$ cat src/rtl/uart_pkg.sv
// Shared types and defaults for the UART byte receiver.
package uart_pkg;

    localparam int DEFAULT_CLK_HZ = 50_000_000;
    localparam int DEFAULT_BAUD   = 9600;

    typedef enum logic [1:0] {
        IDLE  = 2'd0,
        START = 2'd1,
        DATA  = 2'd2,
        STOP  = 2'd3
    } state_t;

endpackage

$ cat src/rtl/sync_2ff.sv
// One-bit two-flop synchronizer for asynchronous inputs (serial line, buttons).
module sync_2ff #(
    parameter logic RESET_VAL = 1'b1
) (
    input  logic clk,
    input  logic rst_n,
    input  logic d_i,
    output logic q_o
);

    logic meta_q;
    logic sync_q;

    always_ff @(posedge clk or negedge rst_n) begin
        if (!rst_n) begin
            meta_q <= RESET_VAL;
            sync_q <= RESET_VAL;
        end else begin
            // NOTE: non-blocking assignments make this a true two-stage chain;
            // blocking ones would collapse both flops into one.
            meta_q <= d_i;
            sync_q <= meta_q;
        end
    end

    assign q_o = sync_q;

endmodule

$ cat src/rtl/uart_rx_byte.sv
// 8N1 UART receiver with mid-bit sampling; holds the last good byte for the
// 7-segment display driver and flags framing errors.
module uart_rx_byte
    import uart_pkg::*;
#(
    parameter int CLK_HZ = DEFAULT_CLK_HZ,
    parameter int BAUD   = DEFAULT_BAUD
) (
    input  logic       clk,
    input  logic       rst_n,
    input  logic       rx,
    output logic [7:0] data_indikators,
    output logic       data_valid,
    output logic       busy,
    output logic       frame_error
);

    localparam int CLKS_PER_BIT = CLK_HZ / BAUD;
    localparam int HALF_BIT     = CLKS_PER_BIT / 2;
    localparam int CNT_W        = $clog2(CLKS_PER_BIT);

    localparam logic [CNT_W-1:0] BIT_LAST  = CNT_W'(CLKS_PER_BIT - 1);
    localparam logic [CNT_W-1:0] HALF_LAST = CNT_W'(HALF_BIT - 1);

    logic rx_s;

    state_t           state_q,   state_d;
    logic [CNT_W-1:0] clk_cnt_q, clk_cnt_d;
    logic [2:0]       bit_idx_q, bit_idx_d;
    logic [7:0]       shift_q,   shift_d;
    logic [7:0]       data_q,    data_d;
    logic             valid_q,   valid_d;
    logic             ferr_q,    ferr_d;

    sync_2ff #(
        .RESET_VAL (1'b1)
    ) u_rx_sync (
        .clk   (clk),
        .rst_n (rst_n),
        .d_i   (rx),
        .q_o   (rx_s)
    );

    always_ff @(posedge clk or negedge rst_n) begin
        if (!rst_n) begin
            state_q   <= IDLE;
            clk_cnt_q <= '0;
            bit_idx_q <= '0;
            shift_q   <= '0;
            data_q    <= '0;
            valid_q   <= 1'b0;
            ferr_q    <= 1'b0;
        end else begin
            state_q   <= state_d;
            clk_cnt_q <= clk_cnt_d;
            bit_idx_q <= bit_idx_d;
            shift_q   <= shift_d;
            data_q    <= data_d;
            valid_q   <= valid_d;
            ferr_q    <= ferr_d;
        end
    end

    always_comb begin
        // NOTE: every target gets a default before the case so no path
        // leaves a signal unassigned, which would infer a latch.
        state_d   = state_q;
        clk_cnt_d = clk_cnt_q + CNT_W'(1);
        bit_idx_d = bit_idx_q;
        shift_d   = shift_q;
        data_d    = data_q;
        valid_d   = 1'b0;
        ferr_d    = ferr_q;

        case (state_q)
            IDLE: begin
                clk_cnt_d = '0;
                if (!rx_s) begin
                    state_d = START;
                end
            end

            // A start bit still low at its midpoint is real; otherwise it was a glitch.
            START: begin
                if (clk_cnt_q == HALF_LAST) begin
                    clk_cnt_d = '0;
                    bit_idx_d = '0;
                    state_d   = rx_s ? IDLE : DATA;
                end
            end

            DATA: begin
                if (clk_cnt_q == BIT_LAST) begin
                    clk_cnt_d = '0;
                    shift_d   = {rx_s, shift_q[7:1]};
                    if (bit_idx_q == 3'd7) begin
                        state_d = STOP;
                    end else begin
                        bit_idx_d = bit_idx_q + 3'd1;
                    end
                end
            end

            // Leaving at the stop-bit midpoint gives half a bit of slack for
            // a back-to-back start edge.
            STOP: begin
                if (clk_cnt_q == BIT_LAST) begin
                    clk_cnt_d = '0;
                    state_d   = IDLE;
                    if (rx_s) begin
                        data_d  = shift_q;
                        valid_d = 1'b1;
                        ferr_d  = 1'b0;
                    end else begin
                        ferr_d  = 1'b1;
                    end
                end
            end
        endcase
    end

    assign data_indikators = data_q;
    assign data_valid      = valid_q;
    assign frame_error     = ferr_q;
    assign busy            = (state_q != IDLE);

endmodule

$ cat config.mk
export PLATFORM = ihp-sg13g2
export DESIGN_NAME = uart_rx_byte
export DESIGN_NICKNAME = d
export VERILOG_FILES = /design/src/rtl/uart_pkg.sv /design/src/rtl/sync_2ff.sv /design/src/rtl/uart_rx_byte.sv
export SDC_FILE = /design/constraint.sdc
export NUM_CORES = 1
export LEC_CHECK = 0
export BUFFER_PORTS_ARGS = -buffer_cell sg13g2_buf_2
export CAP_MARGIN = 20
export CORE_ASPECT_RATIO = 0.9
export CORE_MARGIN = 30
export CORE_UTILIZATION = 40
export DETAILED_ROUTE_END_ITERATION = 10
export PLACE_DENSITY = 0.69
export SETUP_SLACK_MARGIN = 0.5
export SYNTH_ARGS = -nofsm -noshare
export SYNTH_HDL_FRONTEND = slang
export SYNTH_SLANG_ARGS = --single-unit
$ cat constraint.sdc
create_clock -name clk -period 1.28 [get_ports clk]
set_input_delay 0.192 -clock clk [delete_from_list [all_inputs] [get_ports clk]]
set_output_delay 0.192 -clock clk [all_outputs]
set_load 0.02 [all_outputs]
==> metrics.log <==
[metrics] WL Metal4: 160 microns
[metrics] post-synthesis register bit count: 38
[metrics] vertical die dimension: 143 microns
[metrics] average wire per standard cell: 26.5 microns
[metrics] series of cell instances along the critical path: or2_1, nor4_2, nand3_1, buf_2, o21ai_1, buf_2, nor2_2
[metrics] crit-path max FO: 5
[metrics] H-Tree Depth: 3
[metrics] Critical Path Max Stage Delay: 200 ps
[metrics] netlist area before placement: 3080 sq um
[metrics] largest voltage drop on the vdd net: 8.40 mV
[metrics] pwr/cell area: 722 nW/um^2
[metrics] clock root buffer: buf_4
[metrics] effective utilization at floorplan: 42.0%
[metrics] multiplexer fraction of the synthesized cell area: 11.3%
[metrics] clk slew on worst S/H paths: 40 ps
[metrics] n_taps: 0
[metrics] status: complete, no violations
[metrics] HPWL after detailed placement: 3470 microns
[metrics] Avg Cell Area, Syn: 21.7 sq um
[metrics] most common cell type on the critical path: buf_2
[metrics] portion of the post-synthesis area used by sequential elements: 60.5%
[metrics] Slew Limit Fails: 0
[metrics] total of buffers placed on input and output ports: 13
[metrics] start-to-end type of the worst setup path: reg -> reg
[metrics] Layout fillers: 395
[metrics] wire length of the first global-routing pass: 7750 microns
[metrics] Fmax: 818 MHz
[metrics] fraction of layout cells with a size suffix above 1: 32.7%
[metrics] slew at the pin with the worst max-slew slack: 213 ps
[metrics] end-of-flow core utilization: 51.6%
[metrics] Synth top cells by count: dfrbpq_1, mux2_1, nor2_1
[metrics] CTS tree: done
[metrics] top-count cell post-synth: dfrbpq_1
[metrics] via total after detailed routing: 1275
[metrics] data arrival time of the critical path: 1340 ps
[metrics] time the final worst path needs with I/O delays and setup: 1220 ps
[metrics] setup violation total in the final timing report: 0
[metrics] number of global-route vias before repair: 1223
[metrics] DRT antenna net count: 0
[metrics] routed wire length: 5350 microns
[metrics] GRT overflow: 0
[metrics] worst endpoint required time: 1390 ps
[metrics] Critical-path top delay cell: dfrbpq_2
[metrics] tightest slew margin relative to the limit: 91.5%
[metrics] number of nets produced by synthesis: 145
[metrics] fraction of post-synthesis cell area in the top cell type by area: 60.5%
[metrics] diode count: 0
[metrics] number of violations reported at the end of detailed-routing iteration 0: 73
[metrics] number of antenna violations at the first check in global routing: 0
[metrics] crit share post-route: 95.5%
[metrics] # DRC: 0
[metrics] placement-stage worst setup slack: 69.7 ps
[metrics] Pwr Total: 2.73 mW
[metrics] combined global-route utilization of all metal layers: 3.21%
[metrics] critical path launch point type: flip-flop
[metrics] Layout Nets: 200
[metrics] top-level I/O count: 14
[metrics] routability congestion estimate: 0.483
[metrics] die area: 21800 sq um
[metrics] horizontal extent of the die: 152 microns
[metrics] RSZ-0062 raised after global routing: true
[metrics] least setup slack across all paths after layout: 57.9 ps
[metrics] worst hold slack: 73.2 ps
[metrics] pin count of the biggest net entering global routing: 9
[metrics] leakage power: 246 nW
[metrics] total clock sinks: 38
[metrics] number of search-and-repair iterations in the first detailed-routing pass: 4
[metrics] distinct cell type count after synthesis: 26
[metrics] maximum buffer depth of the clock tree: 2
[metrics] area fraction in compound gates after synthesis: 2.24%
[metrics] DR WL Metal3: 1940 microns
[metrics] number of warnings reported in the yosys synthesis log: 1
[metrics] kind of path behind the tightest hold check: in -> reg
[metrics] number of hold buffers added after cts: 0
[metrics] area growth from synthesis to final layout: 22.8%
[metrics] max-capacitance violation count: 0
[metrics] final hold violation count: 0
[metrics] largest area contributor in the netlist: dfrbpq_1
[metrics] clock buffer count from CTS: 9
[metrics] area inside the core boundary: 7320 sq um
[metrics] Max Clock Skew: 5.06 ps
[metrics] vias per cell: 6.31
[metrics] final-layout setup total negative slack: 0 ps
[metrics] area share of xor/xnor cells in the synthesized design: 5.66%
[metrics] gate count after technology mapping: 142
[metrics] wl on Metal2: 3250 microns
[metrics] cell types with the largest area share after synthesis: dfrbpq_1, mux2_1, nor2_1, xor2_1, nand3_1
[metrics] number of max-fanout violations in the final report: 0
[metrics] simple logic cell fraction of the synthesized area: 17.7%
[metrics] clock latency reported for the late side of the worst-skew pair: 230 ps
[metrics] prevailing post-synth register cell: dfrbpq_1
[metrics] endpoint kind of the worst setup timing path: flip-flop
[metrics] combinational family with the most area after synthesis: simple AND/OR/NAND/NOR gates
[metrics] count of standard-cell rows: 21
==> per-layer routing <==
metal / part of all wire (%) / GRT usage, %
Metal5: 0 / 0
Metal4: 3.0 / 0
Metal3: 36 / 4.48
Metal2: 61 / 8.98
==> worst paths after layout <==
kind                                       start  slack (ps)          endpoint  depth (start not counted)
worst max-delay path                clk_cnt_q[5]          60     clk_cnt_q[12]                          7
worst min-delay path                          rx          70  u_rx_sync.meta_q                          2
worst max register to register      clk_cnt_q[5]          60     clk_cnt_q[12]                          7
worst min register to register  u_rx_sync.meta_q         200     u_rx_sync.q_o                          0
max in group asynchronous                  rst_n         700     u_rx_sync.q_o                          3
min in group asynchronous                  rst_n         210      clk_cnt_q[7]                          1
==> flip-flops by register name (all words and copies together), names as in the netlist <==
register and cells:
data_valid 1, bit_idx_q 3, u_rx_sync.meta_q 1, frame_error 1, clk_cnt_q 13, u_rx_sync.q_o 1, state_q 2, data_indikators 8
shift_q 8
==> cells in the final DEF, fill, tap and decap left out, drive strengths merged <==
| cell | n |
|---|---|
| buf | 61 |
| dfrbpq | 38 |
| mux2 | 17 |
| nor2 | 17 |
| inv | 9 |
| nand3 | 8 |
| xor2 | 7 |
| xnor2 | 5 |
| nand4 | 5 |
| nand2 | 5 |
| and3 | 5 |
| nand2b | 4 |
| or2 | 3 |
| o21ai | 3 |
| and4 | 3 |
| nor2b | 2 |
| nor4 | 2 |
| and2 | 2 |
| a21oi | 2 |
| or3 | 1 |
| mux4 | 1 |
| a22oi | 1 |
| a21o | 1 |
==> worst max-delay path: cells and delay by family (launching register included) <==
kind	cells	cell delay, ps
buf+inv	2	290
simple gates	4	510
flops	1	200
compound gates	1	110
==> cells by family (layout without fill, tap and decap cells) <==
| logic type | after synthesis | after routing |
|---|---|---|
| flip-flops | 38 | 38 |
| AND/OR/NAND/NOR | 57 | 57 |
| multiplexers | 18 | 18 |
| AO/OA/AOI/OAI | 7 | 7 |
| buffers and inverters | 10 | 70 |
| XOR/XNOR | 12 | 12 |
==> through the flow <==
stage | std cells | instance area (sq um)
floorplan | 142 | 3120
global placement | 163 | 3260
detailed placement | 163 | 3260
CTS | 193 | 3650
global route | 202 | 3780
finish | 202 | 3780
==> power by group <==
| part | internal, mW | switching, mW |
|---|---|---|
| sequential | 1.76 | 0.0693 |
| clock | 0.306 | 0.282 |
| combinational | 0.165 | 0.149 |
| total | 2.23 | 0.500 |
==> final cells by class <==
cell class                 count  area, sq um  area share, %
sequential                    38         1880           49.9
clock inverter                 2         10.9          0.288
inverter                       7         41.7           1.10
timing repair buffer          47          492           13.0
multi-input combinational     94         1180           31.3
clock buffer                  14          167           4.42
==> what timing repair did <==
item                       4_1_cts  5_1_grt
setup endpoints to repair       35       35
pin swaps                       11       10
setup buffers                   14        9
resized for setup               21       14
Note: power is estimated with default switching activity, not from simulation.
